`config.mk`:
```
export PLATFORM = ihp-sg13g2
export DESIGN_NAME = dac_cmd_sequencer_flat
export DESIGN_NICKNAME = d
export VERILOG_FILES = /design/src/rtl/dac_cmd_sequencer_if.sv /design/src/rtl/dac_cmd_sequencer.sv /design/src/flat_wrapper.sv
export SDC_FILE = /design/constraint.sdc
export NUM_CORES = 1
export LEC_CHECK = 0
export ABC_AREA = 1
export BUFFER_PORTS_ARGS = -buffer_cell sg13g2_buf_4
export CORE_UTILIZATION = 54
export DETAILED_ROUTE_END_ITERATION = 8
export GPL_TIMING_DRIVEN = 0
export PLACE_DENSITY = 0.78
export SKIP_LAST_GASP = 1
export SLEW_MARGIN = 20
export SYNTH_ARGS = -nofsm -noshare
export SYNTH_HDL_FRONTEND = slang
export SYNTH_SLANG_ARGS = --single-unit
export TNS_END_PERCENT = 5
```
`constraint.sdc`:
```
create_clock -name clk -period 1.6 [get_ports clk]
set_clock_uncertainty 0.1 [all_clocks]
set_input_delay 0.32 -clock clk [delete_from_list [all_inputs] [get_ports clk]]
set_output_delay 0.32 -clock clk [all_outputs]
set_load 0.005 [all_outputs]
```
`src/rtl/dac_cmd_sequencer_if.sv`:
```
// rtl/dac_cmd_sequencer_if.sv - UART byte streams and DAC control bundle for the command sequencer
interface dac_cmd_sequencer_if;
    logic [7:0] rx_data;
    logic       rx_valid;
    logic       tx_busy;
    logic [7:0] tx_data;
    logic       tx_send;
    logic [1:0] dac_control;
    logic [7:0] dac_freq;
    logic       rx_drop;

    // Sequencer side: consumes Rx bytes and Tx busy, drives replies and DAC words.
    modport slave (
        input  rx_data,
        input  rx_valid,
        input  tx_busy,
        output tx_data,
        output tx_send,
        output dac_control,
        output dac_freq,
        output rx_drop
    );

    // Surrounding side: UART receiver/transmitter and DAC engine.
    modport master (
        output rx_data,
        output rx_valid,
        output tx_busy,
        input  tx_data,
        input  tx_send,
        input  dac_control,
        input  dac_freq,
        input  rx_drop
    );
endinterface

```
`src/rtl/dac_cmd_sequencer.sv`:
```
// rtl/dac_cmd_sequencer.sv - ASCII command parser driving DAC control/frequency with one-byte UART replies
module dac_cmd_sequencer #(
    parameter logic [7:0] FREQ_DEFAULT  = 8'd108,
    parameter int         FREQ_MIN      = 1,
    parameter int         DIGIT_TIMEOUT = 1000000
) (
    input  logic                 clk,
    input  logic                 reset,
    dac_cmd_sequencer_if.slave   bus
);

    localparam int            TW         = $clog2(DIGIT_TIMEOUT + 1);
    localparam logic [TW-1:0] TIMER_LAST = TW'(DIGIT_TIMEOUT - 1);
    localparam logic [9:0]    FREQ_LOW   = 10'(FREQ_MIN);

    localparam logic [7:0] CH_K  = 8'h4B;
    localparam logic [7:0] CH_E  = 8'h45;
    localparam logic [7:0] CH_CR = 8'h0D;
    localparam logic [7:0] CH_LF = 8'h0A;

    typedef enum logic [1:0] {
        ST_IDLE,
        ST_FREQ,
        ST_SEND,
        ST_WAIT
    } state_t;

    state_t        state, state_n;
    logic [1:0]    control, control_n;
    logic [7:0]    freq, freq_n;
    logic [7:0]    tx_data, tx_data_n;
    logic          tx_send, tx_send_n;
    logic          rx_drop, rx_drop_n;
    logic [9:0]    acc, acc_n;
    logic [1:0]    cnt, cnt_n;
    logic [TW-1:0] timer, timer_n;
    logic [1:0]    wait_cnt, wait_cnt_n;

    logic          do_reply;
    logic [7:0]    reply_byte;
    logic          is_digit;
    logic [9:0]    acc_mul;

    // acc is at most 99 when a new digit is accepted, so acc*10+digit stays below 1000.
    assign acc_mul  = {acc[6:0], 3'b000} + {acc[8:0], 1'b0} + {6'd0, bus.rx_data[3:0]};
    assign is_digit = (bus.rx_data >= 8'h30) && (bus.rx_data <= 8'h39);

    // Next-state and output logic for command parsing and reply handshaking.
    always_comb begin
        state_n    = state;
        control_n  = control;
        freq_n     = freq;
        tx_data_n  = tx_data;
        tx_send_n  = 1'b0;
        rx_drop_n  = rx_drop;
        acc_n      = acc;
        cnt_n      = cnt;
        timer_n    = timer;
        wait_cnt_n = wait_cnt;
        do_reply   = 1'b0;
        reply_byte = CH_E;

        case (state)
            ST_IDLE: begin
                if (bus.rx_valid) begin
                    case (bus.rx_data)
                        8'h73: begin
                            control_n = 2'b01;
                            do_reply  = 1'b1;
                            reply_byte = CH_K;
                        end
                        8'h70: begin
                            do_reply = 1'b1;
                            if (control == 2'b01) begin
                                control_n  = 2'b10;
                                reply_byte = CH_K;
                            end
                        end
                        8'h78: begin
                            control_n  = 2'b00;
                            do_reply   = 1'b1;
                            reply_byte = CH_K;
                        end
                        8'h3F: begin
                            do_reply   = 1'b1;
                            reply_byte = {6'b001100, control};
                        end
                        8'h66: begin
                            acc_n   = '0;
                            cnt_n   = '0;
                            timer_n = '0;
                            state_n = ST_FREQ;
                        end
                        CH_CR, CH_LF: begin
                        end
                        default: begin
                            do_reply = 1'b1;
                        end
                    endcase
                end
            end

            ST_FREQ: begin
                if (bus.rx_valid) begin
                    timer_n = '0;
                    if (is_digit) begin
                        if (cnt == 2'd3) begin
                            do_reply = 1'b1;
                        end else begin
                            acc_n = acc_mul;
                            cnt_n = cnt + 2'd1;
                        end
                    end else if (bus.rx_data == CH_CR || bus.rx_data == CH_LF) begin
                        do_reply = 1'b1;
                        if (cnt != 2'd0 && acc <= 10'd255 && acc >= FREQ_LOW) begin
                            freq_n     = acc[7:0];
                            reply_byte = CH_K;
                        end
                    end else begin
                        do_reply = 1'b1;
                    end
                end else if (timer == TIMER_LAST) begin
                    do_reply = 1'b1;
                end else begin
                    timer_n = timer + 1'b1;
                end
            end

            ST_SEND: begin
                if (bus.rx_valid) begin
                    rx_drop_n = 1'b1;
                end
                if (!bus.tx_busy) begin
                    tx_send_n  = 1'b1;
                    wait_cnt_n = '0;
                    state_n    = ST_WAIT;
                end
            end

            ST_WAIT: begin
                if (bus.rx_valid) begin
                    rx_drop_n = 1'b1;
                end
                if (bus.tx_busy || wait_cnt == 2'd3) begin
                    state_n = ST_IDLE;
                end else begin
                    wait_cnt_n = wait_cnt + 2'd1;
                end
            end

            default: begin
                state_n = ST_IDLE;
            end
        endcase

        if (do_reply) begin
            tx_data_n = reply_byte;
            state_n   = ST_SEND;
        end
    end

    // State and datapath registers with synchronous active-high reset.
    always_ff @(posedge clk) begin
        if (reset) begin
            state    <= ST_IDLE;
            control  <= 2'b00;
            freq     <= FREQ_DEFAULT;
            tx_data  <= 8'h00;
            tx_send  <= 1'b0;
            rx_drop  <= 1'b0;
            acc      <= '0;
            cnt      <= '0;
            timer    <= '0;
            wait_cnt <= '0;
        end else begin
            state    <= state_n;
            control  <= control_n;
            freq     <= freq_n;
            tx_data  <= tx_data_n;
            tx_send  <= tx_send_n;
            rx_drop  <= rx_drop_n;
            acc      <= acc_n;
            cnt      <= cnt_n;
            timer    <= timer_n;
            wait_cnt <= wait_cnt_n;
        end
    end

    assign bus.tx_data     = tx_data;
    assign bus.tx_send     = tx_send;
    assign bus.dac_control = control;
    assign bus.dac_freq    = freq;
    assign bus.rx_drop     = rx_drop;

endmodule
```
`src/flat_wrapper.sv`:
```
// flat-port wrapper written by rule: the top's interface ports become plain ports
module dac_cmd_sequencer_flat 
#(
    parameter logic [7:0] FREQ_DEFAULT  = 8'd108,
    parameter int         FREQ_MIN      = 1,
    parameter int         DIGIT_TIMEOUT = 1000000
)
  (clk, reset, bus_rx_data, bus_rx_valid, bus_tx_busy, bus_tx_data, bus_tx_send, bus_dac_control, bus_dac_freq, bus_rx_drop);
  dac_cmd_sequencer_if bus_i ();
  input  logic clk;
  input  logic reset;
  input wire logic [$bits(bus_i.rx_data)-1:0] bus_rx_data;
  input wire logic [$bits(bus_i.rx_valid)-1:0] bus_rx_valid;
  input wire logic [$bits(bus_i.tx_busy)-1:0] bus_tx_busy;
  output wire logic [$bits(bus_i.tx_data)-1:0] bus_tx_data;
  output wire logic [$bits(bus_i.tx_send)-1:0] bus_tx_send;
  output wire logic [$bits(bus_i.dac_control)-1:0] bus_dac_control;
  output wire logic [$bits(bus_i.dac_freq)-1:0] bus_dac_freq;
  output wire logic [$bits(bus_i.rx_drop)-1:0] bus_rx_drop;
  assign bus_i.rx_data = bus_rx_data;
  assign bus_i.rx_valid = bus_rx_valid;
  assign bus_i.tx_busy = bus_tx_busy;
  assign bus_tx_data = bus_i.tx_data;
  assign bus_tx_send = bus_i.tx_send;
  assign bus_dac_control = bus_i.dac_control;
  assign bus_dac_freq = bus_i.dac_freq;
  assign bus_rx_drop = bus_i.rx_drop;
  dac_cmd_sequencer #(.FREQ_DEFAULT(FREQ_DEFAULT), .FREQ_MIN(FREQ_MIN), .DIGIT_TIMEOUT(DIGIT_TIMEOUT)) u_core (.clk(clk), .reset(reset), .bus(bus_i));
endmodule
```
**Word-level counts from Yosys, hierarchy flattened**

Cells that the tools add are included.

- Output and inout bits: 20
- Flip-flop bits (word level): 56

- Reduce and logical (&&, ||, !) cells: 25
- Muxes and demuxes: 44
- Bitwise logic cells: 2
- Add/sub/neg operators: 5
- Magnitude comparators: 4
- Equal/unequal tests: 28

Operators by type and width:

| operator | number |
|---|---|
| $mux 20 | 4 |
| $mux 10 | 5 |
| $pmux 20 s2 | 1 |
| $eq 8x7->1 const B | 4 |
| $mux 8 | 4 |
| $mux 2 | 13 |
| $pmux 8 s3 | 1 |
| $add 20x1->20 const B | 1 |
| $eq 20x20->1 const B | 1 |
| $pmux 10 s2 | 1 |
| $eq 8x4->1 const B | 2 |
| $pmux 8 s2 | 1 |
| $reduce_and 5->1 | 3 |
| $pmux 2 s3 | 2 |
| $add 10x10->10 | 1 |
| $add 10x4->10 | 1 |
| $ge 10x1->1 const B | 1 |
| $le 10x8->1 const B | 1 |
| $ne 2x2->1 const B | 5 |
| $eq 2x2->1 const B | 4 |
| $eq 8x6->1 const B | 1 |
| $ge 8x6->1 const B | 1 |
| $le 8x6->1 const B | 1 |
| $mux 4 | 2 |
| 22 further kinds | 47 |

**Logic depth before layout (Yosys ltp)**

Gate-level depths: netlist of the first run.

- Depth after elaboration: 8
- Mapped depth: 17

**Least setup slack after synthesis of the first run**

Ideal clock, no wire load.

- Path kind: input port to flip-flop
- Start: input bus_rx_data[5]
- End: register u_core.acc[8]
- Library setup time: 0.125 ns
- Arrival: 1.320 ns
- Path slack: 0.056 ns
- Path buffers: 0
- Stages: 12
- Cells stage by stage: inv_1 -> nor4_2 -> nand4_1 -> o21ai_1 -> nand2_2 -> nor2_2 -> nand2_2 -> nor2_2 -> inv_4 -> a21oi_2 -> nand2b_2 -> a21oi_2

- Cells in the longest elaborated chain, start to end: 4
- Elaborated cells between the ends (all ways): 7

Ends and longest elaborated chain:

| what | line | RTL |
|---|---|---|
| start, declared | flat_wrapper.sv:12 | `input wire logic [$bits(bus_i.rx_data)-1:0] bus_rx_data;` |
| $ge 8x6->1 or $le 8x6->1 (tied branches) | dac_cmd_sequencer.sv:46 | `assign is_digit = (bus.rx_data >= 8'h30) && (bus.rx_data <= 8'h39);` |
| $logic_and 1x1->1 | dac_cmd_sequencer.sv:46 |  |
| $ne 2x1->1 (no source line) | n/a |  |
| $reduce_and 6->1 (no source line) (*) | n/a |  |
| end signal, assigned | dac_cmd_sequencer.sv:182 | `acc <= acc_n;` |
| end, declared | dac_cmd_sequencer.sv:34 | `logic [9:0] acc, acc_n;` |

Every way passes the cells marked *; elsewhere a longest branch is shown, timed or not.
A chain may end at the register's enable or synchronous reset.

**Worst setup path after layout of the first run**

- Start: input bus_rx_data[4]
- End: register u_core.timer[0]

- Cells in the longest elaborated chain, start to end: 3

Ends and longest elaborated chain:

| what | line | RTL |
|---|---|---|
| $eq 8x7->1 | dac_cmd_sequencer.sv:66 | `case (bus.rx_data)` |
| $ne 2x1->1 (no source line) | n/a |  |
| $reduce_and 4->1 (no source line) | n/a |  |
| end signal, assigned | dac_cmd_sequencer.sv:184 | `timer <= timer_n;` |
| end, declared | dac_cmd_sequencer.sv:36 | `logic [TW-1:0] timer, timer_n;` |

Every way passes these cells.

==> metrics.txt, run 1 <==
status=finished with violations; failing checks=negative setup slack; clock latency on the worst-skew pair=230 ps; Layout Cells excl Fill=549; Post-synth top flop=dfrbpq_1; final period utilization=1.05; Overflow after GRT=0; final setup vio count=20; CTS Root Cell=buf_4; Arr. time, crit path=1680 ps; total core area=10000 µm²; # DRC=0; final net count=561; final worst slack=-75.2 ps; Syn-to-layout area delta=28.3%; WHS Endpoint=u_core.acc[0]; HPWL Detailed=7960 µm; Hold Startpoint=bus_rx_data[0]; Pre-antenna DRT Iters=4; sw power=0.521 mW; Seq pwr share=0.677; hold crit path type=in2reg; via count=2969; Hold Vio Cnt, Final=0; TritonCTS buffer count=9; cell row count=26; CP max stage delay=130 ps; Clk pin slew, worst setup/hold paths=50 ps; Seq/Total Area, Yosys=0.468; global-route wire length before repair=16900 µm; synth warn=1; Cell Area, Synth=5650 µm²; CP max stage cell=nor4_2; Synth Area per Inst=13.9 µm²; worst r2r path cells=13; Slew Limit Fails=0; Max Cap Viol=0; IO Pins=32; Chip Height=137 µm; CP startpoint kind=input pin; Hold Worst Slack=194 ps; largest net degree at the start of global routing=9; Req. time, crit path=1600 ps; Overall Global Routing Usage=0.0760; Clk network pwr share=0.179; Initial DRC Count=209; fill count=474; Max VDD drop=0.00330 V; drt wl/cell=19.4 µm; Sw Ratio=0.188; ANT cells=0; cts hold-fix bufs=0; vias per cell=5.41; flop-to-flop setup slack=20 ps; FF-to-FF End=u_core.timer[15]; DP Cell Count=498; Routed Antenna Nets=0; reg-to-reg startpoint=u_core.timer[0]; fraction of layout cells with a size suffix above 1=0.173; Max Freq=597 MHz; CP endpoint kind=flip-flop; pwr dens=382 nW/µm²; Static Leak=212 nW; vias in the first global route=2967; unrepaired setup endpoints after global routing=yes; # clock sinks=54; CP Class=in2reg; Synth cell types=34; initial antenna violation count=0; Initial Utilization=0.565; Worst Tran Pin Value=220 ps; synthesized flop and latch total=54; port bufs=30; worst-case clock buffer depth=2; Syn Inst Count=407; global placer's final weighted congestion=0.509; die area=18800 µm²; Comb power frac=0.144; max-fanout violation count=0; Hold Path Cell Cnt=3; DIE WIDTH=137 µm; CTS tree=built; Routed WL=10700 µm; Slew headroom=0.912; CP cell instances=buf_16 > nor4_2 > nand4_1 > buf_2 > o21ai_1 > buf_1 > nand2_2 > nor2b_2 > inv_2 > buf_8 > buf_16 > nor2b_2 > buf_2 > nor2_2 > nor3_2; H-tree levels=3; cell internal pwr=2.25 mW; min cycle time layout=1680 ps; Critical Path Fanout Max=7; Tapcells=0
==> cells by family after synthesis <==
family | share of synthesized area
xor+xnor | 0.0257
flops | 0.468
buf+inv | 0.0668
compound gates | 0.130
simple gates | 0.306
other cells | 0.00257
==> power groups by stage <==
| stage | Combinational, mW | Sequential (mW) | Clock [mW] |
|---|---|---|---|
| 2_1_floorplan | 0.176 | 1.89 | 0 |
| 3_3_place_gp | 0.268 | 1.90 | 0 |
| 3_5_place_dp | 0.284 | 1.90 | 0 |
| 4_1_cts | 0.335 | 1.87 | 0.515 |
| 5_1_grt | 0.443 | 1.87 | 0.565 |
| 6_report | 0.399 | 1.87 | 0.495 |
==> layout make-up <==
type / instances / area [µm²] / share of cell area
Multi-Input combinational cell: 288 / 2690 / 0.372
Sequential cell: 54 / 2650 / 0.366
Timing Repair Buffer: 78 / 962 / 0.133
Tie cell: 55 / 399 / 0.0551
Inverter: 53 / 312 / 0.0431
Clock buffer: 9 / 131 / 0.0180
Buffer: 10 / 88.9 / 0.0123
Clock inverter: 2 / 10.9 / 0.00150
==> per-layer routing <==
layer / routed length [µm] / up-vias / share of wire / global-route usage
Metal1: - / 1613 / - / -
Metal2: 5280 / 1292 / 0.50 / 0.176
Metal3: 5040 / 64 / 0.47 / 0.133
Metal4: 329 / 0 / 0.031 / 0
Metal5: 0 / - / 0 / 0
==> critical path: cells and delay by family <==
kind,cells,cell delay (ps)
AND/OR/NAND/NOR,7,620
buffers and inverters,7,620
AO/OA/AOI/OAI,1,110
==> state kept, by name, summed over array words and instances, names as in the netlist, 2 cells and up <==
| register | cells |
|---|---|
| u_core.bus.tx_data | 6 |
| u_core.timer | 20 |
| u_core.bus.dac_freq | 8 |
| u_core.cnt | 2 |
| u_core.bus.dac_control | 2 |
| u_core.acc | 10 |
| u_core.wait_cnt | 2 |
| u_core.state | 2 |
==> Yosys cell counts, types with 2 or more instances <==
library cell | count | area (µm²)
buf_1 | 9 | 65.3
inv_1 | 50 | 272
nand2b_1 | 5 | 45.4
nor4_1 | 4 | 43.5
nor4_2 | 2 | 43.5
a21oi_1 | 38 | 345
nor2b_1 | 5 | 45.4
nand3_1 | 17 | 154
nand2_1 | 69 | 501
nor2_1 | 48 | 348
a22oi_1 | 3 | 32.5
nor2b_2 | 5 | 63.5
dfrbpq_1 | 54 | 2650
and3_1 | 3 | 38.1
nand4_1 | 7 | 76.2
or2_1 | 3 | 27.2
inv_2 | 2 | 14.5
nor2_2 | 5 | 54.4
xnor2_1 | 7 | 102
nand3b_1 | 2 | 25.4
nand2_2 | 3 | 32.7
nor3_1 | 20 | 181
a221oi_1 | 5 | 72.6
o21ai_1 | 27 | 245
xor2_1 | 3 | 43.5
and2_1 | 2 | 18.1
a21oi_2 | 2 | 29.0
==> worst max path at each step <==
| stage | start | to | slack, ps | cells after the start |
|---|---|---|---|---|
| 2_1_floorplan | bus_rx_data[5] | u_core.acc[8] | 60 | 12 |
| 3_3_place_gp | bus_rx_data[1] | u_core.acc[8] | -350 | 13 |
| 3_5_place_dp | bus_rx_data[2] | u_core.timer[14] | -540 | 13 |
| 4_1_cts | bus_rx_data[2] | u_core.timer[14] | -60 | 14 |
| 5_1_grt | bus_rx_data[4] | u_core.timer[0] | -130 | 15 |
| 6_report | bus_rx_data[4] | u_core.timer[0] | -80 | 15 |
==> timing repair <==
action	in CTS	in global routing
setup endpoints to repair	35	44
setup buffers	17	27
gates resized for setup	9	35
pin swaps	6	13
==> through the flow <==
step | area (µm²) | setup WS [ps] | TNS, ps | power [mW] | util
finish | 7250 | -75.2 | -688 | 2.77 | 0.725
detailed placement | 6530 | -541 | -13400 | 2.18 | 0.653
floorplan | 6030 | 55.5 | 0 | 2.07 | -
global placement | 6470 | -350 | -10100 | 2.17 | 0.647
global route | 7250 | -126 | -3430 | 2.88 | 0.725
CTS | 6850 | -62.2 | -554 | 2.72 | 0.685
==> placed cells by master (no fill, tap or decap), types with 5 or more instances in the layout <==
| master | instances |
|---|---|
| inv_1 | 48 |
| nor2b_1 | 5 |
| nor2_2 | 8 |
| buf_2 | 7 |
| buf_1 | 48 |
| nor3_1 | 17 |
| dfrbpq_1 | 51 |
| nand3_1 | 17 |
| nand2b_1 | 5 |
| o21ai_1 | 27 |
| nor2_1 | 45 |
| nand2_2 | 12 |
| nand2_1 | 60 |
| tiehi | 54 |
| buf_4 | 34 |
| xnor2_1 | 7 |
| nand4_1 | 7 |
| a21oi_1 | 37 |
| nor2b_2 | 5 |
| a221oi_1 | 5 |
Power figures use the tool's default switching activity.
==> inputs of run 2 (changes only) <==
--- a/config.mk
+++ b/config.mk
@@ -10,6 +10,7 @@
 export CORE_UTILIZATION = 54
 export DETAILED_ROUTE_END_ITERATION = 8
 export GPL_TIMING_DRIVEN = 0
+export MAX_ROUTING_LAYER = Metal4
 export PLACE_DENSITY = 0.78
 export SKIP_LAST_GASP = 1
 export SLEW_MARGIN = 20
==> run 2 against run 1 <==
Effect of this change: the flow still finishes with violations (negative setup slack); via count increased by 0.30%; critical path depth stayed put; final cell count down 0.18%; utilization shrank 0.11 points; combinational power hardly changed; sequential power about the same; worst hold slack worse by 2.7 ps; worst setup slack barely moved; register-to-register slack about the same; critical path type unchanged; largest cell class unchanged; highest routed layer unchanged.
==> metrics.txt, run 2 (synthesis gave the netlist of run 1 again) <==
HPWL Detailed=7960 µm (unchanged); CP Class=in2reg (unchanged); max reg flops=20 (unchanged); die area=18800 µm² (unchanged); flop-to-flop setup slack=30 ps (was 20 ps); CTS Root Cell=buf_4 (unchanged); CP startpoint kind=input pin (unchanged); Biggest register=u_core.timer (unchanged); worst r2r path cells=9 (was 13); vias in the first global route=2997 (was 2967); status=finished with violations (unchanged); Chip Height=137 µm (unchanged); worst-case clock buffer depth=2 (unchanged); min cycle time layout=1670 ps (was 1680 ps); hold crit path type=in2reg (unchanged); via count=2978 (was 2969); unrepaired setup endpoints after global routing=yes (unchanged); Initial Utilization=0.565 (unchanged); Tapcells=0 (unchanged); port bufs=30 (unchanged); Initial DRC Count=177 (was 209); largest net degree at the start of global routing=9 (unchanged); cell row count=26 (unchanged); Worst Tran Pin Value=224 ps (was 220 ps); Slew headroom=0.911 (was 0.912); clock latency on the worst-skew pair=230 ps (about the same); Slew Limit Fails=0 (unchanged); final period utilization=1.05 (about the same); total core area=10000 µm² (unchanged); # DRC=0 (unchanged); Routed Antenna Nets=0 (unchanged); Arr. time, crit path=1680 ps (about the same); most common cell after layout, fill and taps aside=nand2_1 (unchanged); initial antenna violation count=0 (unchanged); most frequent cells in the layout=60 x nand2_1, 54 x tiehi, 51 x dfrbpq_1 (unchanged); final worst slack=-74.9 ps (was -75.2 ps); Critical Path Fanout Max=7 (unchanged); pwr dens=382 nW/µm² (about the same); Routed WL=10500 µm (was 10700 µm); max-fanout violation count=0 (unchanged); CP max stage delay=130 ps (about the same); global placer's final weighted congestion=0.636 (was 0.509); global-route wire length before repair=17000 µm (was 16900 µm); total power=2.77 mW (about the same); reg-to-reg startpoint=u_core.timer[0] (unchanged); CTS tree=built (unchanged); DIE WIDTH=137 µm (unchanged); failing checks=negative setup slack (unchanged); drt wl/cell=19.2 µm (was 19.4 µm); fraction of layout cells with a size suffix above 1=0.173 (about the same); Final Core Density=0.724 (was 0.725); final net count=560 (was 561); Max Cap Viol=0 (unchanged); # clock sinks=54 (unchanged); IO Pins=32 (unchanged); CP startpoint=bus_rx_data[4] (unchanged); Hold Vio Cnt, Final=0 (unchanged); final setup vio count=20 (unchanged); CP endpoint kind=flip-flop (unchanged); Max Freq=597 MHz (about the same); Syn-to-layout area delta=28.1% (was 28.3%); Clk pin slew, worst setup/hold paths=50 ps (about the same); CP max stage cell=nor4_2 (unchanged); ANT cells=0 (unchanged); Hold Startpoint=bus_rx_data[0] (unchanged); Layout Cells excl Fill=548 (was 549); DP Cell Count=498 (unchanged); Overflow after GRT=0 (unchanged); Max VDD drop=0.00388 V (was 0.00330 V); pre-CTS setup slack=-541 ps (unchanged); Req. time, crit path=1600 ps (about the same); Hold Path Cell Cnt=3 (unchanged); Pre-antenna DRT Iters=4 (unchanged); CP cell instances=buf_16 > nor4_2 > nand4_1 > buf_2 > o21ai_1 > buf_1 > nand2_2 > nor2b_2 > inv_2 > buf_8 > buf_16 > nor2b_2 > buf_2 > nor2_2 > nor3_2 (unchanged); TritonCTS buffer count=9 (unchanged); Static Leak=212 nW (about the same); WHS Endpoint=u_core.acc[0] (unchanged); H-tree levels=3 (unchanged); Overall Global Routing Usage=0.106 (was 0.0760); Hold Worst Slack=191 ps (was 194 ps); FF-to-FF End=u_core.timer[18] (was u_core.timer[15]); cts hold-fix bufs=0 (unchanged); vias per cell=5.43 (was 5.41)
## run 2: changes by cell type in the layout (fill, tap and decap cells not counted), sizes merged
cell,before,now
buf,97,96
## run 2: per-stage QoR
stage | area, µm² | setup TNS (ps)
floorplan | 6030 | 0
global placement | 6470 | -10100
detailed placement | 6530 | -13400
CTS | 6850 | -554
global route | 7240 | -3420
finish | 7240 | -766
## run 2: cell type report
type	instances	area, µm²
plain buffers	10	88.9
clock buffers	9	131
clock inverters	2	10.9
fillers	477	2770
inverters	53	312
multi-input cells	288	2690
flip-flops and latches	54	2650
tie cells	55	399
repair buffers	77	956
## run 2: report_power, final
group	internal [mW]	switching (mW)	total (mW)
registers	1.85	0.0203	1.87
logic	0.181	0.215	0.396
clock network	0.211	0.283	0.495
total	2.25	0.518	2.77
## run 2: repair_timing
item / 4_1_cts / 5_1_grt
setup buffers: 17 / 26
pin swaps: 6 / 14
cloned: 0 / 0
resized for setup: 9 / 34
setup endpoints to repair: 35 / 45
## run 2: metal layers
| layer | wire length [µm] | global-route usage | up-vias | share of wire |
|---|---|---|---|---|
| Metal1 | - | - | 1604 | - |
| Metal2 | 5110 | 0.179 | 1299 | 0.48 |
| Metal3 | 4980 | 0.130 | 75 | 0.47 |
| Metal4 | 450 | 0 | 0 | 0.043 |
| Metal5 | 0 | - | - | 0 |
## run 2: critical path, delay by kind of cell
| family | cells | cell delay, ps |
|---|---|---|
| AND/OR/NAND/NOR | 7 | 630 |
| buffers and inverters | 7 | 620 |
| AO/OA/AOI/OAI | 1 | 110 |
## run 2: how the worst max path moves through the flow
stage                     slack (ps)                to
final                            -70   u_core.timer[0]
after floorplan                   60     u_core.acc[8]
after global placement          -350     u_core.acc[8]
after detailed placement        -540  u_core.timer[14]
after CTS                        -60  u_core.timer[14]
after global routing            -130  u_core.timer[17]
